`config.mk`:
```
export PLATFORM = ihp-sg13g2
export DESIGN_NAME = wb_regfile
export DESIGN_NICKNAME = d
export VERILOG_FILES = /design/src/rtl/wb_regfile.sv
export SDC_FILE = /design/constraint.sdc
export NUM_CORES = 2
export LEC_CHECK = 0
export BUFFER_PORTS_ARGS = -buffer_cell sg13g2_buf_2
export CAP_MARGIN = 30
export CORE_MARGIN = 22
export CORE_UTILIZATION = 25
export CTS_BUF_LIST = sg13g2_buf_4
export DETAILED_ROUTE_END_ITERATION = 7
export PLACE_DENSITY = 0.45
export RECOVER_POWER = 50
export SYNTH_ARGS = -nofsm -noshare
export SYNTH_HDL_FRONTEND = slang
export SYNTH_SLANG_ARGS = --single-unit
export TNS_END_PERCENT = 100
```
`constraint.sdc`:
```
create_clock -name clk -period 2.3 [get_ports clk]
set_input_delay 0.345 -clock clk [delete_from_list [all_inputs] [get_ports clk]]
set_output_delay 0.345 -clock clk [all_outputs]
set_load 0.1 [all_outputs]
```
`src/rtl/wb_regfile.sv`:
```
// Write-back source select, 32 x 32-bit architectural register file and commit counter.
// Define WB_BYPASS_EN to make a same-cycle write visible on the ID read ports.
module wb_regfile #(
  parameter int NREG  = 32,
  parameter int CNT_W = 32
) (
  input  logic             clk,
  input  logic             rst_n,
  input  logic [1:0]       MemtoReg_wb_i,
  input  logic             RegWrite_wb_i,
  input  logic [31:0]      NPC_wb_i,
  input  logic [31:0]      MD_wb_i,
  input  logic [31:0]      ALUOut_wb_i,
  input  logic [31:0]      EXT_wb_i,
  input  logic [31:0]      RD_wb_i,
  input  logic [4:0]       RS_id_i,
  input  logic [4:0]       RT_id_i,
  output logic [31:0]      RD1_id_o,
  output logic [31:0]      RD2_id_o,
  output logic [31:0]      WD_wb_o,
  output logic             WE_wb_o,
  output logic [4:0]       WA_wb_o,
  output logic [CNT_W-1:0] wb_count_o
);

  logic [31:0]      rf_q [NREG];
  logic [CNT_W-1:0] cnt_q, cnt_d;
  logic [31:0]      wd_d;
  logic             we_d;
  logic [31:0]      rd1_d, rd2_d;
  logic             unused_rd_hi;

  // Upper destination bits carry no meaning in a 32-entry file.
  assign unused_rd_hi = ^RD_wb_i[31:5];

  assign WA_wb_o = RD_wb_i[4:0];

  always_comb begin
    wd_d = ALUOut_wb_i;
    case (MemtoReg_wb_i)
      2'b00:   wd_d = ALUOut_wb_i;
      2'b01:   wd_d = MD_wb_i;
      2'b10:   wd_d = NPC_wb_i;
      default: wd_d = EXT_wb_i;
    endcase
  end

  assign we_d    = RegWrite_wb_i & (RD_wb_i[4:0] != 5'd0) & rst_n;
  assign WD_wb_o = wd_d;
  assign WE_wb_o = we_d;
  assign cnt_d   = cnt_q + CNT_W'(1);

  always_comb begin
    rd1_d = (RS_id_i == 5'd0) ? 32'h0 : rf_q[RS_id_i];
    rd2_d = (RT_id_i == 5'd0) ? 32'h0 : rf_q[RT_id_i];
`ifdef WB_BYPASS_EN
    // we_d already excludes register 0, so the zero-read rule holds here.
    if (we_d && (RS_id_i == WA_wb_o)) rd1_d = wd_d;
    if (we_d && (RT_id_i == WA_wb_o)) rd2_d = wd_d;
`endif
  end

  assign RD1_id_o   = rd1_d;
  assign RD2_id_o   = rd2_d;
  assign wb_count_o = cnt_q;

  always_ff @(posedge clk) begin
    if (!rst_n) begin
      for (int i = 0; i < NREG; i++) rf_q[i] <= 32'h0;
      cnt_q <= '0;
    end else if (we_d) begin
      rf_q[WA_wb_o] <= wd_d;
      cnt_q         <= cnt_d;
    end
  end

endmodule

```
`ihp-sg13g2_excerpts/config.mk`:
```
# Excerpt of ihp-sg13g2/config.mk
# A value set with ?= is a default, which the design's own settings replace.
export DONT_USE_CELLS += \
sg13g2_lgcp_1 \
sg13g2_sighold \
sg13g2_slgcp_1 \
sg13g2_dfrbp_2
export IO_PLACER_V ?= Metal2
export IO_PLACER_H ?= Metal3
export CORE_MARGIN ?= 17.5
export PLACE_DENSITY ?= 0.65
export MIN_ROUTING_LAYER    ?= Metal2
export MAX_ROUTING_LAYER    ?= Metal5
```
`ihp-sg13g2_excerpts/tech.lef`:
```
# Excerpt of ihp-sg13g2/lef/sg13g2_tech.lef
LAYER Metal1
  TYPE ROUTING ;
  DIRECTION HORIZONTAL ;
  PITCH 0.42 ;
  WIDTH 0.16 ;
END Metal1
LAYER Metal2
  TYPE ROUTING ;
  DIRECTION VERTICAL ;
  PITCH 0.48 ;
  WIDTH 0.20 ;
END Metal2
LAYER Metal3
  TYPE ROUTING ;
  DIRECTION HORIZONTAL ;
  PITCH 0.42 ;
  WIDTH 0.20 ;
END Metal3
LAYER Metal4
  TYPE ROUTING ;
  DIRECTION VERTICAL ;
  PITCH 0.48 ;
  WIDTH 0.20 ;
END Metal4
LAYER Metal5
  TYPE ROUTING ;
  DIRECTION HORIZONTAL ;
  PITCH 0.42 ;
  WIDTH 0.20 ;
END Metal5
# Excerpt of ihp-sg13g2/lef/sg13g2_stdcell.lef
SITE CoreSite
  CLASS CORE ;
  SIZE 0.48 BY 3.78 ;
END CoreSite
```
`ihp-sg13g2_excerpts/setRC.tcl`:
```
# Excerpt of ihp-sg13g2/setRC.tcl
# kohm/um and pF/um, for estimates until the routed wires are extracted.
set_layer_rc -layer Metal2 -resistance 2.53519E-03 -capacitance 1.69121E-04
set_layer_rc -layer Metal3 -resistance 1.54329E-03 -capacitance 1.82832E-04
set_layer_rc -layer Metal4 -resistance 6.31424E-04 -capacitance 1.66454E-04
set_layer_rc -layer Metal5 -resistance 6.84051E-04 -capacitance 8.57431E-05
set_wire_rc -signal -resistance 2.07259E-03 -capacitance 1.73072E-04
set_wire_rc -clock -resistance 2.48603E-03 -capacitance 1.44812E-04
```
`ihp-sg13g2_excerpts/cells.lib`:
```
/* Excerpt of the cell library that the flow read, with its values unchanged. It holds, for a
   selection of cell families, the type with the most total area after synthesis. It also covers
   part of the worst setup path after synthesis. Delay tables are given for some arcs of that path.
   Where several tables fit an arc's edges, the slowest sets its delay; tables that set no delay on
   this path are left out. Everything else is left out. */
/* ihp-sg13g2/lib/sg13g2_stdcell_typ_1p20V_25C.lib */
library (sg13g2_stdcell_typ_1p20V_25C) {
  delay_model : table_lookup;
  capacitive_load_unit (1,pf);
  leakage_power_unit : "1pW";
  time_unit : "1ns";
  voltage_unit : "1V";
  nom_temperature : 25;
  nom_voltage : 1.2;
  operating_conditions (sg13g2_stdcell_typ_1p20V_25C) {
    process : 1;
    temperature : 25;
    voltage : 1.2;
  }
  lu_table_template (TIMING_DELAY_7x7ds1) {
    variable_1 : input_net_transition;
    variable_2 : total_output_net_capacitance;
  }
  cell (sg13g2_a21oi_1) {
    area : 9.072;
    pin (Y) {
      direction : "output";
      function : "!((A1*A2)+B1)";
      timing () {
        related_pin : "A2";
        timing_sense : negative_unate;
        timing_type : combinational;
        cell_fall (TIMING_DELAY_7x7ds1) {
          index_1 ("0.0186, 0.0966, 0.174, 0.3294, 0.6408, 1.263, 2.5074");
          index_2 ("0.001, 0.0234, 0.039, 0.0648, 0.108, 0.18, 0.3");
          values ( \
            "0.0437264, 0.138243, 0.202253, 0.307777, 0.484323, 0.777835, 1.26719", \
            "0.0725252, 0.175583, 0.240124, 0.345771, 0.522307, 0.816419, 1.30523", \
            "0.0914559, 0.207923, 0.275062, 0.381905, 0.558629, 0.85247, 1.34211", \
            "0.117786, 0.261257, 0.336195, 0.449849, 0.629933, 0.924408, 1.41415", \
            "0.153592, 0.344823, 0.436272, 0.566693, 0.762833, 1.06775, 1.55973", \
            "0.200996, 0.46861, 0.587389, 0.752247, 0.983912, 1.32493, 1.84301", \
            "0.265774, 0.637842, 0.805929, 1.027, 1.32473, 1.73945, 2.33171" \
          );
        }
      }
    }
    pin (A1) {
      direction : "input";
      capacitance : 0.00301392;
    }
    pin (A2) {
      direction : "input";
      capacitance : 0.00304949;
    }
    pin (B1) {
      direction : "input";
      capacitance : 0.00287829;
    }
  }
  cell (sg13g2_buf_4) {
    area : 14.5152;
    pin (X) {
      direction : "output";
      function : "A";
      timing () {
        related_pin : "A";
        timing_sense : positive_unate;
        timing_type : combinational;
        cell_rise (TIMING_DELAY_7x7ds1) {
          index_1 ("0.0186, 0.0966, 0.174, 0.3294, 0.6408, 1.263, 2.5074");
          index_2 ("0.001, 0.0936, 0.156, 0.2592, 0.432, 0.72, 1.2");
          values ( \
            "0.0708627, 0.146472, 0.190494, 0.262318, 0.382614, 0.582578, 0.915767", \
            "0.112562, 0.189354, 0.233147, 0.305124, 0.425221, 0.625319, 0.958699", \
            "0.142069, 0.221334, 0.264958, 0.336668, 0.456993, 0.657009, 0.989728", \
            "0.186016, 0.270647, 0.313167, 0.384914, 0.504516, 0.704125, 1.03711", \
            "0.250398, 0.343617, 0.387176, 0.458528, 0.576566, 0.774763, 1.10751", \
            "0.343592, 0.452729, 0.497676, 0.567669, 0.685707, 0.882699, 1.21466", \
            "0.476174, 0.609273, 0.659483, 0.731131, 0.84833, 1.04444, 1.3752" \
          );
        }
      }
    }
    pin (A) {
      direction : "input";
      capacitance : 0.00370215;
    }
  }
  cell (sg13g2_dfrbpq_1) {
    area : 48.9888;
    cell_leakage_power : 510.516;
    pin (Q) {
      direction : "output";
      function : "IQ";
    }
    pin (CLK) {
      direction : "input";
      capacitance : 0.00276968;
    }
    pin (D) {
      direction : "input";
      capacitance : 0.00141962;
    }
    pin (RESET_B) {
      direction : "input";
      capacitance : 0.00508666;
    }
    ff (IQ,IQN) {
      clear : "RESET_B'";
      clocked_on : "CLK";
      next_state : "D";
    }
  }
  cell (sg13g2_mux4_1) {
    area : 38.1024;
    cell_leakage_power : 464.975;
    pin (X) {
      direction : "output";
      function : "(A0*(!S0*!S1))+(A1*(S0*!S1))+(A2*(!S0*S1))+(A3*(S0*S1))";
      timing () {
        related_pin : "S0";
        timing_sense : positive_unate;
        timing_type : combinational;
        when : "(!A2 * A3 * S1)";
        cell_rise (TIMING_DELAY_7x7ds1) {
          index_1 ("0.0186, 0.0966, 0.174, 0.3294, 0.6408, 1.263, 2.5074");
          index_2 ("0.001, 0.0234, 0.039, 0.0648, 0.108, 0.18, 0.3");
          values ( \
            "0.120473, 0.201212, 0.245938, 0.31833, 0.438591, 0.638412, 0.971346", \
            "0.158619, 0.239544, 0.284612, 0.357111, 0.477384, 0.677227, 1.01079", \
            "0.187564, 0.270084, 0.315357, 0.387927, 0.508186, 0.708321, 1.04138", \
            "0.230923, 0.317411, 0.362997, 0.435976, 0.556406, 0.756398, 1.08933", \
            "0.294302, 0.388551, 0.435374, 0.508506, 0.629241, 0.828878, 1.16201", \
            "0.379656, 0.490892, 0.539744, 0.613962, 0.734719, 0.93428, 1.26718", \
            "0.489721, 0.62756, 0.683652, 0.761491, 0.883191, 1.08307, 1.41562" \
          );
        }
      }
    }
    pin (A0) {
      direction : "input";
      capacitance : 0.0027824;
    }
    pin (A1) {
      direction : "input";
      capacitance : 0.00275974;
    }
    pin (A2) {
      direction : "input";
      capacitance : 0.00278105;
    }
    pin (A3) {
      direction : "input";
      capacitance : 0.00284281;
    }
    pin (S0) {
      direction : "input";
      capacitance : 0.00824878;
    }
    pin (S1) {
      direction : "input";
      capacitance : 0.00501805;
    }
  }
  cell (sg13g2_nand3_1) {
    area : 9.072;
    cell_leakage_power : 87.1848;
    pin (Y) {
      direction : "output";
      function : "!(A*B*C)";
    }
    pin (A) {
      direction : "input";
      capacitance : 0.00287977;
    }
    pin (B) {
      direction : "input";
      capacitance : 0.00300949;
    }
    pin (C) {
      direction : "input";
      capacitance : 0.00297917;
    }
  }
}
```
Word level (Yosys, flattened, before mapping):

Memories as Yosys holds them, arrays and structs flattened.
Cells that the tools add are included.

* logic and storage cells: 22
* bits of input ports: 175
* memories: 1
* flip-flop bits (word level): 32
* memory bits (writable): 1024

* reduce and logical (&&, ||, !) cells: 5
* bitwise logic cells: 2
* equality and inequality tests: 2
* muxes and demuxes: 10
* $add $sub $neg: 1

Memory list
* rf_q: words 32, bits a word 32, rd ports 2, clocked after Yosys merged registers in 0, wr ports 32, RTL line 26 `logic [31:0] rf_q [NREG];`

Operators with widths (number)
* $mux W32: 3
* $pmux W32 S3: 1
* $add A32 B1 Y32 const B: 1
* $reduce_or A32 Y1: 1
* $logic_not A5 Y1: 2
* $mux W1: 5
* $mux W5: 1
* $reduce_bool A5 Y1: 1
* $and A1 B1 Y1: 2
* $eq A2 B1 Y1 const B: 1
* $eq A2 B2 Y1 const B: 1
* $logic_not A2 Y1: 1

Logic depth before layout (Yosys ltp):

* word-level depth: 8
* gate-level depth with buffers: 10
* depth with buffers taken out: 5

Worst setup path after synthesis:

Ideal clock, no wire load.

* path type: input-to-output
* from: input port RT_id_i[0]
* to: output port RD2_id_o[27]
* arrival: 2058 ps
* stages: 7
* slack: -103 ps
* cell sequence: buf_4 > buf_8 > buf_4 > buf_4 > mux4_1 > a21oi_1 > a221oi_1

* longest elaborated chain between the ends: 2

RTL lines
* start, declared: RTL line 17 `input logic [4:0] RT_id_i,`
* $mem_v2 Z32 W32 or $logic_not A5 Y1 (tied branches)
* $mux W32 (*): RTL line 55 `rd2_d = (RT_id_i == 5'd0) ? 32'h0 : rf_q[RT_id_i];`
* end, declared: RTL line 19 `output logic [31:0] RD2_id_o,`

Every way passes the cells marked *; elsewhere a longest branch is shown, timed or not.

The excerpt's cells in the synthesized netlist:

Instances and area
* dfrbpq_1: number 1024, area 50164.5 um2
* mux4_1: number 407, area 15507.7 um2
* nand3_1: number 1094, area 9924.8 um2
* buf_4: number 211, area 3062.7 um2
* a21oi_1: number 77, area 698.5 um2
* types not in the excerpt (32): number 2634, area 26687.0 um2
* all cells: number 5447, area 106045.2 um2

Worst setup path after synthesis, arc by arc:

Ideal clock, no wire load.

* path type: input-to-output
* input arrival: 0.3450 ns

Arcs
* buf_4: pins A to X, transitions rise to rise, input slew 0.0000 ns, load 0.0346 pF, cell delay 0.0882 ns
* buf_8: pins A to X, transitions rise to rise, input slew 0.0504 ns, load 0.0437 pF, cell delay 0.0881 ns
* buf_4: pins A to X, transitions rise to rise, input slew 0.0363 ns, load 0.0745 pF, cell delay 0.1405 ns
* buf_4: pins A to X, transitions rise to rise, input slew 0.0891 ns, load 0.0936 pF, cell delay 0.1852 ns
* mux4_1: pins S0 to X, transitions rise to rise, input slew 0.1074 ns, load 0.0031 pF, cell delay 0.1702 ns
* a21oi_1: pins A2 to Y, transitions rise to fall, input slew 0.0363 ns, load 0.0029 pF, cell delay 0.0586 ns
* a221oi_1: pins B1 to Y, transitions fall to rise, input slew 0.0474 ns, load 0.1000 pF, cell delay 0.9821 ns

* arrival: 2.0579 ns
* required time: 1.9550 ns
* slack: -0.1029 ns

==> results_dict.tcl <==
set metrics [dict create \
    status "finished, violations left" \
    violations "fanout limit, setup timing" \
    synth_top_flop_cell "dfrbpq_1" \
    r2r-start "wb_count_o[1]" \
    drv_slew 0 \
    io_pins 309 \
    worst_setup_path_end_kind "output port" \
    ys_ff_latch 1024 \
    tapcell.inserted 0 \
    firstDrtPassIters 7 \
    tns_ns -0.0119 \
    dr_wl_metal4_um 8510 \
    clock_latency_ns 0.71 \
    grt_pass1_wl_um 464000 \
    floorplan.initialDensity_pct 25.1 \
    r2r-end "wb_count_o[16]" \
    grt_pass1_vias 51500 \
    grt_max_degree 17 \
    fin_total_pwr_mw 38.6 \
    drive_gt1_share_pct 16.5 \
    fillCellCount 27900 \
    skew_ns 0.0151 \
    overflow 0 \
    antenna_found_initial 9 \
    place_congestion 0.487 \
    h-tree-depth 5 \
    hpwlAfterDp_um 263000 \
    cts_tree "built" \
    drt_iter0_markers 2770 \
    routed_via_density 6.43 \
    reg2reg_depth 6 \
    endpoint "RD2_id_o[4]" \
    row_count 172 \
    syn_inst 5447 \
    drcViolationCount 0 \
    wl_um 337000 \
    cts_buffers 250 \
    cellLeakagePower_nw 19000 \
    finalHoldViolCount 0 \
    cts_sinks 1024 \
    cp.arrival_ns 1.97 \
    core_area_sq_um 423000 \
    avgSynthCellArea_sq_um 19.5 \
    start_kind "register" \
    period_share_pct 101 \
    fin_cells 7797 \
    synth.top_cells.by_area "dfrbpq_1 47%, mux4_1 15%, nand3_1 9.4%, o21ai_1 9.4%, mux2_1 4.6%" \
    worst-setup-path-type "reg2out" \
    dieWidth_um 695 \
    areaGrowthSynthToFinish_pct 23.3 \
    p_per_area_nw_per_um2 295 \
    ir_drop_mv 9.82 \
    required_ns 1.96 \
    wire_per_inst_um 43.2 \
    r2r_slack_ns 0.63 \
    dieArea_sq_um 483000 \
    num_vias 50100 \
    wl_metal2_um 162000 \
    critPathLaunch "rf_q[14][4]" \
    setup_slack_ns -0.0119 \
    route.metal3.wl_um 166000 \
    max_slew_margin_pct 73.8 \
    netlist_area_sq_um 106000 \
    yosys.cell_types.count 37 \
    fin_crit_ns 2.31 \
    path_max_fanout 3 \
    final_antenna_net_count 0 \
    hp-class "in2reg" \
    worst_pin_slew_ns 0.657 \
    numPortBuffers 281 \
    yosysWarnings 1 \
    ys_seq_area_share_pct 47.3 \
    cap_violations 0 \
    synth_top_area_share_pct 47.3 \
    clk_pin_slew_ns 0.05 \
    nets 7820 \
    drv_fanout 4 \
    whs_path_depth 6 \
    dpl.cell_count 7286 \
    yosysTopAreaCell "dfrbpq_1" \
    cts_buffer_depth 4 \
    die_y_um 695 \
    rsz0062_at_grt "yes" \
    setup_viol 1 \
    clockRootBuffer "buf_4" \
    fmax_mhz 433 \
    mostFrequentLayoutCells "1094 x nand3_1, 1094 x o21ai_1, 1024 x tiehi" \
    grt_usage_pct 8.69 \
]
[power breakdown]
part	switching [mW]	internal, mW
clock network	5.24	4.35
registers	0.0714	24.2
logic	2.65	2.09
total	7.96	30.6
[per-stage QoR]
step	util (%)	worst slack (ns)	hold WS, ns	cell area [sq um]
floorplan	-	-0.0455	0.276	114000
global placement	29.5	-0.237	0.285	125000
detailed placement	29.5	-0.267	0.290	125000
CTS	30.8	-0.0885	0.00311	130000
global route	30.9	-0.248	0.0110	131000
finish	30.9	-0.0119	0.125	131000
[state kept, by name (all words and copies together) (netlist names)]
signal	cells
rf_q	992
wb_count_o	32
[critical path, cell delays in order (launching register included)]
cell      delay, ns
dfrbpq_2       0.20
mux4_1         0.19
mux2_1         0.14
a221oi_1       0.34
a221oi_1       0.12
buf_2          0.14
buf_16         0.10
[how the worst min path moves through the flow]
| stage | startpoint | to |
|---|---|---|
| finish | EXT_wb_i[19] | rf_q[23][19] |
| global route | MD_wb_i[17] | rf_q[4][17] |
| CTS | MD_wb_i[22] | rf_q[1][22] |
| detailed placement | rf_q[10][27] | rf_q[10][27] |
| global placement | rf_q[29][6] | rf_q[29][6] |
| floorplan | rf_q[10][11] | rf_q[10][11] |
[cell usage after synthesis (52+ instances only)]
master	count
nand3_1	1094
o21ai_1	1094
dfrbpq_1	1024
mux4_1	407
buf_2	338
mux2_1	266
buf_4	211
buf_1	175
nand2_1	138
nor2_1	93
a221oi_1	88
a21oi_1	77
nand2b_1	77
a22oi_1	75
inv_1	52
[layout make-up]
type | instances | area, sq um | share of cell area (%)
Clock buffer | 259 | 3760 | 2.88
Tie cell | 1024 | 7430 | 5.68
Sequential cell | 1024 | 50500 | 38.6
Antenna cell | 12 | 65.3 | 0.0500
Inverter | 53 | 301 | 0.230
Multi-Input combinational cell | 3623 | 48100 | 36.8
Timing Repair Buffer | 1669 | 19700 | 15.1
Clock inverter | 133 | 809 | 0.619
[cells by family after synthesis]
logic type | count (synthesis) | share of synthesized area (%)
AOI/OAI and AO/OA | 1354 | 12.2
xor gates and xnor gates | 8 | 0.110
buffers and inverters | 799 | 7.74
DFF | 1024 | 47.3
muxes | 673 | 19.2
other | 1 | 0.00684
and+or+nand+nor | 1588 | 13.4
[routing by layer]
metal,GRT usage [%],vias up,part of all wire (%)
Metal2,19.0,23900,48
Metal4,0.163,28,2.5
Metal3,15.8,1038,49
Metal5,0.0118,-,0.097
Metal1,-,25100,-
[repair_timing]
action / CTS / global route
gates cloned: 0 / 0
endpoints found under the setup margin: 31 / 61
endpoints found under the hold margin: 12 / 25
gates resized for setup: 88 / 201
pin swaps: 33 / 106
setup buffers: 33 / 60
hold buffers: 6 / 17
Power figures use the tool's default switching activity.
